### src/rtl/feature_arbiter_pkg.sv
// Shared definitions for the two-station feature arbiter: authorization codes,
// FSM states and the permission/feature helpers.
package feature_arbiter_pkg;

  typedef enum logic [2:0] {
    AUTH_NONE  = 3'd0,
    AUTH_GUEST = 3'd1,
    AUTH_USER  = 3'd2,
    AUTH_TEST  = 3'd3,
    AUTH_ADMIN = 3'd4
  } auth_t;

  typedef enum logic [1:0] {
    ST_IDLE  = 2'd0,
    ST_GRANT = 2'd1,
    ST_GAP   = 2'd2
  } state_t;

  localparam int unsigned NUM_FEAT = 7;

  // Highest feature code an auth level may select; 0 means nothing is allowed.
  function automatic logic [2:0] auth_limit(input logic [2:0] auth);
    case (auth)
      AUTH_GUEST: return 3'd2;
      AUTH_USER:  return 3'd4;
      AUTH_TEST:  return 3'd6;
      AUTH_ADMIN: return 3'd7;
      default:    return 3'd0;
    endcase
  endfunction

  function automatic logic [NUM_FEAT-1:0] fsel_onehot(input logic [2:0] fsel);
    logic [NUM_FEAT-1:0] v;
    v = '0;
    if (fsel != 3'd0) v = NUM_FEAT'(1) << (fsel - 3'd1);
    return v;
  endfunction

endpackage

### src/rtl/feature_arbiter_req_capture.sv
// Per-station request front end: button edge detect, request latch, pending
// flag, permission check and single-cycle deny pulse.
module req_capture
  import feature_arbiter_pkg::*;
(
  input  logic       clk,
  input  logic       rst,
  input  logic       req,
  input  logic [2:0] auth,
  input  logic [2:0] fsel,
  input  logic       clr,
  output logic       valid,
  output logic       deny,
  output logic [2:0] auth_q,
  output logic [2:0] fsel_q
);

  logic req_q;
  logic pending;
  logic permit;

  assign permit = (fsel_q != 3'd0) && (fsel_q <= auth_limit(auth_q));
  assign valid  = pending && permit;

  // req_q resets high so a button still held through reset is not seen as a new press.
  always_ff @(posedge clk or posedge rst) begin
    if (rst) begin
      req_q   <= 1'b1;
      pending <= 1'b0;
      deny    <= 1'b0;
      auth_q  <= '0;
      fsel_q  <= '0;
    end else begin
      req_q <= req;
      deny  <= pending && !permit;
      if (pending) begin
        if (clr || !permit) pending <= 1'b0;
      end else if (req && !req_q) begin
        pending <= 1'b1;
        auth_q  <= auth;
        fsel_q  <= fsel;
      end
    end
  end

endmodule

### src/rtl/feature_arbiter.sv
// Grants the shared feature engine to one of two stations by auth priority with
// round-robin tie-break, holding each grant for a bounded time followed by a gap.
module feature_arbiter
  import feature_arbiter_pkg::*;
#(
  parameter int unsigned HOLD_CYCLES = 8,
  parameter int unsigned GAP_CYCLES  = 1
) (
  input  logic                CLK,
  input  logic                RST,
  input  logic                REQ0,
  input  logic [2:0]          AUTH0,
  input  logic [2:0]          FSEL0,
  input  logic                REQ1,
  input  logic [2:0]          AUTH1,
  input  logic [2:0]          FSEL1,
  output logic                GNT0,
  output logic                GNT1,
  output logic [NUM_FEAT-1:0] FEAT_EN,
  output logic                DENY0,
  output logic                DENY1,
  output logic                BUSY
);

  localparam int unsigned HW = (HOLD_CYCLES > 1) ? $clog2(HOLD_CYCLES) : 1;
  localparam int unsigned GW = (GAP_CYCLES > 1) ? $clog2(GAP_CYCLES) : 1;

  logic       valid0, valid1;
  logic [2:0] auth_q0, auth_q1, fsel_q0, fsel_q1;
  logic [1:0] clr;

  state_t              state, state_nxt;
  logic [HW-1:0]       hold_cnt, hold_nxt;
  logic [GW-1:0]       gap_cnt, gap_nxt;
  logic                holder, holder_nxt;
  logic                last, last_nxt;
  logic                win;
  logic                holder_req;
  logic [1:0]          gnt_q, gnt_nxt;
  logic [NUM_FEAT-1:0] feat_q, feat_nxt;

  req_capture u_cap0 (
    .clk    (CLK),
    .rst    (RST),
    .req    (REQ0),
    .auth   (AUTH0),
    .fsel   (FSEL0),
    .clr    (clr[0]),
    .valid  (valid0),
    .deny   (DENY0),
    .auth_q (auth_q0),
    .fsel_q (fsel_q0)
  );

  req_capture u_cap1 (
    .clk    (CLK),
    .rst    (RST),
    .req    (REQ1),
    .auth   (AUTH1),
    .fsel   (FSEL1),
    .clr    (clr[1]),
    .valid  (valid1),
    .deny   (DENY1),
    .auth_q (auth_q1),
    .fsel_q (fsel_q1)
  );

  assign holder_req = holder ? REQ1 : REQ0;

  always_comb begin
    state_nxt  = state;
    hold_nxt   = hold_cnt;
    gap_nxt    = gap_cnt;
    holder_nxt = holder;
    last_nxt   = last;
    clr        = '0;
    gnt_nxt    = '0;
    feat_nxt   = '0;
    win        = 1'b0;

    // Only valid requests are compared, so raw auth codes order correctly.
    if (valid0 && valid1) begin
      if (auth_q0 > auth_q1)      win = 1'b0;
      else if (auth_q1 > auth_q0) win = 1'b1;
      else                        win = ~last;
    end else begin
      win = valid1;
    end

    case (state)
      ST_IDLE: begin
        if (valid0 || valid1) begin
          state_nxt     = ST_GRANT;
          holder_nxt    = win;
          hold_nxt      = '0;
          clr[win]      = 1'b1;
          gnt_nxt[win]  = 1'b1;
          feat_nxt      = fsel_onehot(win ? fsel_q1 : fsel_q0);
        end
      end
      ST_GRANT: begin
        if ((hold_cnt == HW'(HOLD_CYCLES - 1)) || !holder_req) begin
          state_nxt = ST_GAP;
          gap_nxt   = '0;
        end else begin
          hold_nxt        = hold_cnt + 1'b1;
          gnt_nxt[holder] = 1'b1;
          feat_nxt        = feat_q;
        end
      end
      ST_GAP: begin
        if (gap_cnt == GW'(GAP_CYCLES - 1)) begin
          state_nxt = ST_IDLE;
          last_nxt  = holder;
        end else begin
          gap_nxt = gap_cnt + 1'b1;
        end
      end
      default: state_nxt = ST_IDLE;
    endcase
  end

  always_ff @(posedge CLK or posedge RST) begin
    if (RST) begin
      state    <= ST_IDLE;
      hold_cnt <= '0;
      gap_cnt  <= '0;
      holder   <= 1'b0;
      last     <= 1'b1;
      gnt_q    <= '0;
      feat_q   <= '0;
    end else begin
      state    <= state_nxt;
      hold_cnt <= hold_nxt;
      gap_cnt  <= gap_nxt;
      holder   <= holder_nxt;
      last     <= last_nxt;
      gnt_q    <= gnt_nxt;
      feat_q   <= feat_nxt;
    end
  end

  assign GNT0    = gnt_q[0];
  assign GNT1    = gnt_q[1];
  assign FEAT_EN = feat_q;
  assign BUSY    = (state != ST_IDLE);

endmodule
### config.mk
export PLATFORM = asap7
export DESIGN_NAME = feature_arbiter
export DESIGN_NICKNAME = d
export VERILOG_FILES = /design/src/rtl/feature_arbiter_pkg.sv /design/src/rtl/feature_arbiter_req_capture.sv /design/src/rtl/feature_arbiter.sv
export SDC_FILE = /design/constraint.sdc
export NUM_CORES = 1
export LEC_CHECK = 0
export ABC_CLOCK_PERIOD_IN_PS = 380
export BUFFER_PORTS_ARGS = -buffer_cell BUFx2_ASAP7_75t_R
export CELL_PAD_IN_SITES_DETAIL_PLACEMENT = 0
export CELL_PAD_IN_SITES_GLOBAL_PLACEMENT = 1
export CORE_AREA = 1 1 9.7 9.9
export CORNER = TC
export DETAILED_ROUTE_END_ITERATION = 8
export DIE_AREA = 0 0 10.7 10.9
export GPL_TIMING_DRIVEN = 0
export PLACE_DENSITY = 0.67
export SYNTH_ARGS = -nofsm -noshare
export SYNTH_HDL_FRONTEND = slang
export SYNTH_SLANG_ARGS = --single-unit
### constraint.sdc
# times in ps, capacitances in fF
create_clock -name CLK -period 380 [get_ports CLK]
set_input_delay 19 -clock CLK [delete_from_list [all_inputs] [get_ports CLK]]
set_output_delay 19 -clock CLK [all_outputs]
set_load 3 [all_outputs]
Word level (Yosys, flattened, before mapping)
Cells that the tools add are included.

storage, ports and cells
  input bits = 16
  flip-flop bits (word level) = 35

cells by class
  add/subtract/negate cells = 3
  $lt $le $gt $ge = 8
  equal/unequal tests = 15
  shift operators = 1
  multiplexer cells = 35
  bitwise operators = 4
  reductions and logical operators = 34

operator list
  cell                                                                    count
  3-bit case mux with 4 select lines                                      2
  7-bit two-way mux                                                       3
  1-bit two-way mux                                                       14
  7-bit case mux with 2 select lines                                      1
  3-bit by 2-bit equality test with 1-bit output (second input constant)  4
  2-bit two-way mux                                                       6
  1-bit logical AND                                                       11
  2-bit AND reduction                                                     5
  3-bit equality test (second input constant)                             3
  3-bit two-way mux                                                       3
  3-bit nonzero test                                                      3
  2-bit != test (second input constant)                                   4
  1-bit by 3-bit << shifter with 7-bit output (first input constant)      1
  3-bit by 1-bit equality test with 1-bit output (second input constant)  2
  3-bit > comparator                                                      2
  3-bit less-or-equal comparator                                          2
  2-bit case mux with 3 select lines                                      1
  3-bit case mux with 2 select lines                                      1
  3-bit AND reduction                                                     2
  2-bit nonzero test                                                      3
  1-bit logical NOT                                                       5
  1-bit logical OR                                                        4
  1-bit by 2-bit < comparator with 1-bit output (second input constant)   2
  1-bit NOT                                                               4
  other kinds (10)                                                        12

Logic depth before layout (Yosys ltp)
Gate-level depths: netlist of the first run.

  word-level depth = 16
  depth in mapped cells = 9
  gate-level depth less buffers = 7

Modules after synthesis
A second synthesis of the first run with hierarchy kept.

unflattened totals
  cell total of the unflattened synthesis = 191
  area, all modules = 27.396 µm²

by module, submodules not included
  module           cells an instance  times used  area each (µm²)
  feature_arbiter  101                1           14.216
  req_capture      45                 2           6.590

Least setup slack after synthesis of the first run
No wires, ideal clock.

  path kind = reg2reg
  from = register u_cap0.auth_q[0]
  to = register feat_q[0] (netlist: FEAT_EN[0])
  arrival = 306.2 ps
  setup time = 21.9 ps
  path buffers = 2
  stages on the path, launching flop included = 10
  setup slack = 51.8 ps
  clock period less this slack = 328.2 ps
  cell sequence = DFFASRHQNx1 -> BUFx6f -> OR3x1 -> AO21x1 -> OA211x2 -> OA211x2 -> BUFx6f -> NOR2x1 -> AO21x1 -> AO32x1

between the ends
  cells in the longest elaborated chain, start to end = 13
  elaborated cells on any way between the ends = 22
  those cells by class = add/sub (1); order compare (3); eq/ne (4); shift (1); mux (8); reduce/logical (5)

ends and longest elaborated chain
  element                                      RTL line                           source
  start: declaration                           feature_arbiter_req_capture.sv:14  output logic [2:0] auth_q,
  start signal: assignment                     feature_arbiter_req_capture.sv:40  auth_q <= auth;
  3-bit equality test (tied with other cells)  feature_arbiter_pkg.sv:23          case (auth)
  3-bit case mux with 4 select lines           feature_arbiter_pkg.sv:23
  3-bit less-or-equal comparator               feature_arbiter_req_capture.sv:22  assign permit = (fsel_q != 3'd0) && (fsel_q <= auth_limit(auth_q));
  1-bit logical AND                            feature_arbiter_req_capture.sv:22
  1-bit logical AND                            feature_arbiter_req_capture.sv:23  assign valid = pending && permit;
  1-bit logical AND                            feature_arbiter.sv:82              if (valid0 && valid1) begin
  1-bit two-way mux                            feature_arbiter.sv:82
  3-bit two-way mux                            feature_arbiter.sv:98              feat_nxt = fsel_onehot(win ? fsel_q1 : fsel_q0);
  3-bit by 1-bit subtractor with 3-bit output  feature_arbiter_pkg.sv:35          if (fsel != 3'd0) v = NUM_FEAT'(1) << (fsel - 3'd1);
  1-bit by 3-bit << shifter with 7-bit output  feature_arbiter_pkg.sv:35
  7-bit two-way mux                            feature_arbiter_pkg.sv:35
  7-bit two-way mux *                          feature_arbiter.sv:92              if (valid0 || valid1) begin
  7-bit case mux with 2 select lines *         feature_arbiter.sv:90              case (state)
  end signal: assignment                       feature_arbiter.sv:139             feat_q <= feat_nxt;
  end: declaration                             feature_arbiter.sv:40              logic [NUM_FEAT-1:0] feat_q, feat_nxt;

Every way passes the cells marked *; elsewhere a longest branch is shown, timed or not.
A chain may end at the register's enable or synchronous reset.

Final worst setup path of the first run
  from = register u_cap0.fsel_q[1]
  to = register feat_q[0] (netlist: FEAT_EN[0])

between the ends
  cells in the longest elaborated chain, start to end = 11
  elaborated cells on any way between the ends = 14
  those cells by class = add/sub (1); order compare (1); shift (1); mux (5); reduce/logical (6)

ends and longest elaborated chain
  element                                                                      RTL line                           source
  start: declaration                                                           feature_arbiter_req_capture.sv:15  output logic [2:0] fsel_q
  start signal: assignment                                                     feature_arbiter_req_capture.sv:41  fsel_q <= fsel;
  3-bit less-or-equal comparator / 3-bit nonzero test (equally long branches)  feature_arbiter_req_capture.sv:22
  1-bit logical AND                                                            feature_arbiter_req_capture.sv:22
  1-bit logical AND                                                            feature_arbiter_req_capture.sv:23
  1-bit logical AND                                                            feature_arbiter.sv:82
  1-bit two-way mux                                                            feature_arbiter.sv:82
  3-bit two-way mux                                                            feature_arbiter.sv:98
  3-bit by 1-bit subtractor with 3-bit output                                  feature_arbiter_pkg.sv:35
  1-bit by 3-bit << shifter with 7-bit output                                  feature_arbiter_pkg.sv:35
  7-bit two-way mux                                                            feature_arbiter_pkg.sv:35
  7-bit two-way mux *                                                          feature_arbiter.sv:92
  7-bit case mux with 2 select lines *                                         feature_arbiter.sv:90

Marked as above.

==> metrics.cfg, run 1 <==
[status]
status=finished clean

[synth]
netlist_instances=173
ys_ff_latch=34
ys_seq_area_frac=0.5031
synthesis.area_um2=25.62
synth_top_area_cell=DFFASRHQNx1
ys_top_cells_by_area=DFFASRHQNx1 50%, NAND2x1 6.5%, OA21x2 6.4%
synth_top_area_frac=0.5031
synth_cell_types=22
synth_area_per_cell_um2=0.1481
yosys_warnings=1

[worst_setup_path]
cp-start-kind=register
critPathArrivalTime_ps=385
startpoint=u_cap0.fsel_q[1]
worst_ep_required_time_ps=414
path_max_fanout=8
cp-end-kind=register
path_class=reg -> reg
rr_startpoint=u_cap0.fsel_q[1]

[global_route]
grt_pass1_vias=1660
grt_max_degree=35
grt_usage=0.05035
grt_pass1_wl_um=748
grt.overflow.total=0

[floorplanning]
start_util=0.3432
dieWidth_um=10.70
coreArea_um2=74.65
dieArea_um2=116.6
io_pins=28
num_rows=32
die_y_um=10.90

[cts]
clkTransAtPathRegs_ps=30
clk_latency_ps=51
clkSinkCount=34
cts-root-buf=BUFx2
cts_buffers=5
cts_htree_levels=2
cts_buffer_depth=2
tritoncts=done

[layout]
fill_cells=421
final_cells=335
final_cell_mix=66 x BUFx2, 34 x DFFASRHQNx1, 34 x TIEHIx1
final_nets=287
antenna_cells=0
area_growth_pct=33.47
final_common_cell=BUFx2
drive_gt1_frac=0.3948

[timing]
relSlewSlack=0.7919
post-route-period-util=0.9258
fin_ws_ps=28.20
setup_viol=0
period_needed_ps=351.8
holdWs_ps=3.977
clock_skew_ps=4.028
maxSlewViolCount=0
tightest_slew_ps=66.61
rsz0062_at_grt=no
clock.fmax_ghz=2.843
finalSetupTns_ps=0
hold_violations=0

[placed_design]
hpwl_um=345.2
pre_cts_slack_ps=32.22
dp_cells=297
gp_congestion=0.5406
io_buffers=27

[hold_path]
hold_path_class=in -> reg
hp-start=AUTH0[0]

[route]
post_drt_wl_per_cell_um=1.370
dr.first_iter.drc_count=34
route.detailed.drc=0
vias=1799
postRouteAntennaNets=0
viasPerCell=5.370
routed_wl_um=459
dr.pass1.iters=2

[power_and_ir_drop]
p_leak_nw=23.01
ir_worst_vdd_mv=2.195
power_density_nw_per_um2=10720

[job]
cap_violations=0

[flip-flops by register name, indices dropped and copies added, names as in the netlist]
register        count
hold_cnt            3
u_cap0.req_q        1
u_cap1.deny         1
gnt_q               2
holder              1
u_cap0.fsel_q       3
last                1
u_cap1.auth_q       3
u_cap0.pending      1
FEAT_EN             7
state               2
u_cap1.req_q        1
u_cap1.pending      1
u_cap0.auth_q       3
u_cap0.deny         1
u_cap1.fsel_q       3
[cells in the mapped netlist]
cell type	number
DFFASRHQNx1	34
INVx1	22
NAND2x1	19
OA21x2	16
AO32x1	12
NOR2x1	10
AND2x2	9
AO21x1	8
AOI21x1	6
OAI21x1	6
BUFx2	5
OR3x1	5
NAND3x1	4
OA211x2	4
OR2x2	4
AND3x1	2
BUFx6f	2
MAJx2	1
OAI22x1	1
OR4x1	1
TIEHIx1	1
XNOR2x2	1
[logic make-up (layout without fill, tap and decap cells)]
family	Yosys count	in the layout	share of synthesized area
compound gates	53	53	0.2242
buf+inv	29	94	0.06318
other cells	1	34	0.001707
flops	34	34	0.5031
fa+ha+maj	1	1	0.005122
xor+xnor	1	1	0.006261
simple gates	54	54	0.1964
[worst paths after layout]
path | depth (start not counted) | slack, ps | endpoint
hold reg to reg | 1 | 58 | hold_cnt[2]
setup / recovery | 8 | 28 | FEAT_EN[0]
min in group asynchronous | 4 | 6 | u_cap0.fsel_q[1]
max in group asynchronous | 5 | 295 | last
hold / removal | 3 | 4 | u_cap0.auth_q[0]
setup reg to reg | 8 | 28 | FEAT_EN[0]
[layer usage]
metal	up-vias	wire length (um)	global-route usage
M1	745	-	-
M6	0	0	0
M7	-	0	0
M3	51	224	0.09755
M2	982	192	0.1094
M5	0	19	0.02229
M4	21	23	0.01772
[timing repair]
item | in CTS | in global routing
gates resized for setup | 0 | 0
hold buffers | 18 | 11
endpoints found under the hold margin | 17 | 13
setup buffers | 0 | 0
[report_power, final]
part	internal, mW	total, mW	leakage [nW]	switching, mW
Sequential	0.118	0.143	5.67	0.0253
Clock	0.0354	0.0693	0.955	0.0339
Combinational	0.0739	0.154	16.4	0.0802
Total	0.227	0.366	23.0	0.139
[per-stage QoR]
step / power (mW) / utilization / cell area (um2)
after CTS: 0.3668 / 0.4418 / 32.98
final: 0.3664 / 0.4580 / 34.19
after detailed placement: 0.2950 / 0.4139 / 30.90
after global placement: 0.2946 / 0.4139 / 30.90
after global routing: 0.3816 / 0.4580 / 34.19
after floorplan: 0.2687 / - / 27.06
[worst max-delay path: stages, from the launching register on]
cell and delay, ps:
DFFASRHQNx1 82, OR3x1 36, AO21x1 20, OA211x2 41
OA211x2 42, BUFx6f 21, NOR2x1 29, AO21x1 33
AO32x1 27
[final cells by class]
type / count / area, um2 / area share
flip-flops and latches: 34 / 12.89 / 0.3770
multi-input cells: 109 / 11.07 / 0.3237
repair buffers: 58 / 4.491 / 0.1313
well taps: 64 / 1.866 / 0.05458
tie cells: 34 / 1.487 / 0.04350
inverters: 22 / 0.9623 / 0.02814
clock buffers: 7 / 0.7727 / 0.02260
plain buffers: 7 / 0.6561 / 0.01919
Note: power is estimated with default switching activity, not from simulation.
==> run 2: changes to the inputs <==
==> constraint.sdc (replaced) <==
# times in ps, capacitances in fF
create_clock -name CLK -period 380 [get_ports CLK]
set_input_delay 38 -clock CLK [delete_from_list [all_inputs] [get_ports CLK]]
set_output_delay 38 -clock CLK [all_outputs]
set_load 3 [all_outputs]
==> metrics.cfg, run 2 (synthesized netlist as in run 1, its figures left out) <==
[route]
viasPerCell=5.498
post_drt_wl_per_cell_um=1.432
vias=1732
route.detailed.drc=0
route.m3.wl_um=217
wl_m2_um=189
wl_m4_um=24
postRouteAntennaNets=0
dr.pass1.iters=2
dr.first_iter.drc_count=36
routed_wl_um=451

[worst_setup_path]
worst_ep_required_time_ps=414
reg2reg_depth=8
crit_buf_inv=1
path_class=reg -> reg
r2r_end=FEAT_EN[0]
path_max_fanout=8
critPathArrivalTime_ps=387
cp-start-kind=register
max_stage_delay_ps=83
cp-end-kind=register
r2r_slack_ps=26
crit_family=compound AO/OA/AOI/OAI gates
slowest_stage=DFFASRHQNx1
crit_chain=OR3x1, AO21x1, OA211x2, OA211x2, BUFx6f, NOR2x1, AO21x1, AO32x1
rr_startpoint=u_cap0.fsel_q[1]

[placed_design]
place_area_um2=30.90
pre_cts_slack_ps=32.22
io_buffers=27
hpwl_um=345.2
gp_congestion=0.5406

[timing]
relSlewSlack=0.7919
finalSetupTns_ps=0
tightest_slew_ps=66.61
rsz0062_at_grt=no
maxSlewViolCount=0
post-route-period-util=0.9311
clock.fmax_ghz=2.826
period_needed_ps=353.8
hold_violations=0
setup_viol=0
fin_ws_ps=26.20
clock_skew_ps=4.102

[layout]
fill_cells=420
stdcell_area_um2=32.73
drive_gt1_frac=0.3466
final_cell_mix=46 x BUFx2, 34 x DFFASRHQNx1, 34 x TIEHIx1
final_nets=267
final_common_cell=BUFx2
largest_reg_flops=7
area_growth_pct=27.77
antenna_cells=0

[floorplanning]
start_util=0.3432
dieWidth_um=10.70
io_pins=28
dieArea_um2=116.6
die_y_um=10.90
num_rows=32
coreArea_um2=74.65

[hold_path]
holdPathEnd=u_cap0.fsel_q[2]
hold_path_class=in -> reg
hold_depth=2
hp-start=FSEL0[2]

[cts]
clk_latency_ps=51
cts_buffers=5
cts_htree_levels=2
cts_buffer_depth=2
cts-root-buf=BUFx2
cts-resized-gates=0
clkTransAtPathRegs_ps=31
tritoncts=done
clkSinkCount=34

[power_and_ir_drop]
power_density_nw_per_um2=11100
p_leak_nw=21.65
ir_worst_vdd_mv=2.187
p_total_mw=0.3632

[global_route]
grt_usage=0.04981
grt_pass1_wl_um=735
grt_pass1_vias=1597
grt.overflow.total=0
grt_max_degree=35

[status]
status=finished clean

[job]
cap_violations=0

[run 2: changes by cell type in the layout (fill, tap and decap cells not counted)]
cell | previous run | this run
BUFx2 | 66 | 46
[run 2: worst max path at each step]
stage | slack [ps] | cells past startpoint | startpoint | to
2_1_floorplan | 52 | 9 | u_cap0.auth_q[0] | FEAT_EN[0]
3_3_place_gp | 33 | 8 | u_cap0.fsel_q[0] | FEAT_EN[1]
3_5_place_dp | 32 | 8 | u_cap0.fsel_q[0] | FEAT_EN[0]
4_1_cts | 28 | 8 | u_cap0.fsel_q[0] | FEAT_EN[0]
5_1_grt | 18 | 8 | u_cap0.fsel_q[1] | FEAT_EN[1]
6_report | 26 | 8 | u_cap0.fsel_q[1] | FEAT_EN[0]
[run 2: layer usage]
| metal | vias up | share of wire | track usage |
|---|---|---|---|
| M1 | 705 | - | - |
| M2 | 954 | 0.42 | 0.1088 |
| M3 | 52 | 0.48 | 0.09572 |
| M4 | 21 | 0.053 | 0.01843 |
| M5 | 0 | 0.042 | 0.02159 |
| M6 | 0 | 0 | 0 |
| M7 | - | 0 | 0 |
[run 2: power breakdown]
| part | total (mW) | internal, mW | switching, mW |
|---|---|---|---|
| combinational | 0.151 | 0.0713 | 0.0794 |
| clock | 0.0693 | 0.0354 | 0.0339 |
| sequential | 0.143 | 0.118 | 0.0254 |
[run 2: repair_timing]
item | 4_1_cts | 5_1_grt
hold buffers | 2 | 7
endpoints found under the hold margin | 2 | 9
setup buffers | 0 | 0
[run 2: cell type report]
class / instances / area [um2] / area share
Inverter: 22 / 0.9623 / 0.02940
Clock buffer: 7 / 0.7727 / 0.02361
Sequential cell: 34 / 12.89 / 0.3938
Tie cell: 34 / 1.487 / 0.04543
Multi-Input combinational cell: 109 / 11.07 / 0.3381
Timing Repair Buffer: 38 / 3.033 / 0.09265
Buffer: 7 / 0.6561 / 0.02004
Tap cell: 64 / 1.866 / 0.05702
[run 2: stage by stage]
step / util / hold WS [ps] / instances
floorplan: - / 27.62 / 206
global placement: 0.4139 / 49.56 / 297
detailed placement: 0.4139 / 49.69 / 297
CTS: 0.4262 / 1.205 / 306
global route: 0.4385 / 0.5147 / 315
finish: 0.4385 / 4.591 / 315
==> run 3: changes to the inputs <==
--- a/config.mk
+++ b/config.mk
@@ -15,6 +15,7 @@
 export DIE_AREA = 0 0 10.7 10.9
 export GPL_TIMING_DRIVEN = 0
 export PLACE_DENSITY = 0.67
+export RECOVER_POWER = 25
 export SYNTH_ARGS = -nofsm -noshare
 export SYNTH_HDL_FRONTEND = slang
 export SYNTH_SLANG_ARGS = --single-unit
==> metrics.cfg, run 3 (synthesized netlist as in run 1, its figures left out) <==
[floorplanning]
start_util=0.3432
die_y_um=10.90
dieWidth_um=10.70
coreArea_um2=74.65
io_pins=28
num_rows=32
dieArea_um2=116.6

[power_and_ir_drop]
power_density_nw_per_um2=11160
ir_worst_vdd_mv=2.186
p_sw_mw=0.1387
seqPwrFrac=0.395
pwr-share-clk=0.191
p_sw_frac=0.3829
internal_power_mw=0.2236
combPwrFrac=0.414
p_leak_nw=21.17

[route]
postRouteAntennaNets=0
vias=1733
viasPerCell=5.502
wl_m2_um=188
post_drt_wl_per_cell_um=1.432
routed_wl_um=451
dr.pass1.iters=2
dr.first_iter.drc_count=36
route.m3.wl_um=218
wl_m4_um=24
route.detailed.drc=0

[cts]
cts-root-buf=BUFx2
cts_buffers=5
clk_latency_ps=51
clkSinkCount=34
clkTransAtPathRegs_ps=31
tritoncts=done
cts_buffer_depth=2
cts_htree_levels=2
cts-resized-gates=0

[placed_design]
io_buffers=27
dp_cells=297
gp_congestion=0.5406
hpwl_um=345.2
place_area_um2=30.90

[worst_setup_path]
rr_startpoint=u_cap0.fsel_q[1]
crit_chain=OR3x1, AO21x1, OA211x2, OA211x2, BUFx6f, NOR2x1, AO21x1, AO32x1
slowest_stage=DFFASRHQNx1
critPathArrivalTime_ps=388
cp-start-kind=register
path_class=reg -> reg
cp-end-kind=register
worst_ep_required_time_ps=414
path_max_fanout=8
reg2reg_depth=8
r2r_slack_ps=26
r2r_end=FEAT_EN[0]
max_stage_delay_ps=83

[hold_path]
hold_path_class=in -> async

[timing]
clock_skew_ps=4.141
tightest_slew_ps=73.74
period_needed_ps=353.9
post-route-period-util=0.9312
setup_viol=0
clock.fmax_ghz=2.826
relSlewSlack=0.7696
rsz0062_at_grt=no
maxSlewViolCount=0
finalSetupTns_ps=0
hold_violations=0

[global_route]
grt_usage=0.04981
grt_max_degree=35
grt.overflow.total=0
grt_pass1_vias=1597
grt_pass1_wl_um=735

[status]
status=finished clean

[job]
cap_violations=0

[layout]
antenna_cells=0
final_core_util=0.4350
drive_gt1_frac=0.3466
final_cell_mix=48 x BUFx2, 34 x DFFASRHQNx1, 34 x TIEHIx1
final_nets=267
seq_area_um2=12.89
area_growth_pct=26.75
stdcell_area_um2=32.47
final_common_cell=BUFx2
final_cells=315
largest_reg_flops=7
fill_cells=421
multi_input_area_um2=11.07

[run 3: metal layers]
metal / part of all wire / track usage / vias to the layer above
M7: 0 / 0 / -
M5: 0.042 / 0.02159 / 0
M3: 0.48 / 0.09572 / 54
M4: 0.053 / 0.01843 / 21
M2: 0.42 / 0.1088 / 953
M1: - / - / 705
M6: 0 / 0 / 0
[run 3: power by group through the flow]
stage / Combinational [mW] / Sequential [mW] / Clock, mW
global route: 0.158 / 0.145 / 0.0741
CTS: 0.149 / 0.143 / 0.0714
finish: 0.150 / 0.143 / 0.0694
global placement: 0.148 / 0.146 / 0
floorplan: 0.126 / 0.143 / 0
detailed placement: 0.148 / 0.146 / 0
[run 3: metrics by stage]
stage               worst slack [ps]  hold WS, ps  power, mW
floorplan                      51.85        27.62     0.2687
detailed placement             32.22        49.69     0.2950
global placement               33.35        49.56     0.2946
global route                   18.44       0.5147     0.3773
finish                         26.14        1.610     0.3623
CTS                            28.34        1.205     0.3641
[run 3: repair_timing]
action                    CTS  global route
setup buffers               0             0
hold buffers                2             7
hold endpoints to repair    2             9
[run 3: worst max-delay path: cells and delay by family, from the launching register on]
family | cells | cell delay (ps)
AOI/OAI and AO/OA | 5 | 163
buffers and inverters | 1 | 21
DFF | 1 | 83
and+or+nand+nor | 2 | 66
[run 3: worst max-delay path by stage]
stage            endpoint  slack (ps)        startpoint  cells past startpoint
2_1_floorplan  FEAT_EN[0]          52  u_cap0.auth_q[0]                      9
3_3_place_gp   FEAT_EN[1]          33  u_cap0.fsel_q[0]                      8
3_5_place_dp   FEAT_EN[0]          32  u_cap0.fsel_q[0]                      8
4_1_cts        FEAT_EN[0]          28  u_cap0.fsel_q[0]                      8
5_1_grt        FEAT_EN[1]          18  u_cap0.fsel_q[1]                      8
6_report       FEAT_EN[0]          26  u_cap0.fsel_q[1]                      8
[run 3: final cells by class]
cell class,count,share of cell area
timing repair buffer,38,0.08532
clock buffer,7,0.02380
tie,34,0.04580
buffer,7,0.02021
sequential,34,0.3969
multi-input combinational,109,0.3408
inverter,22,0.02964
tap,64,0.05748
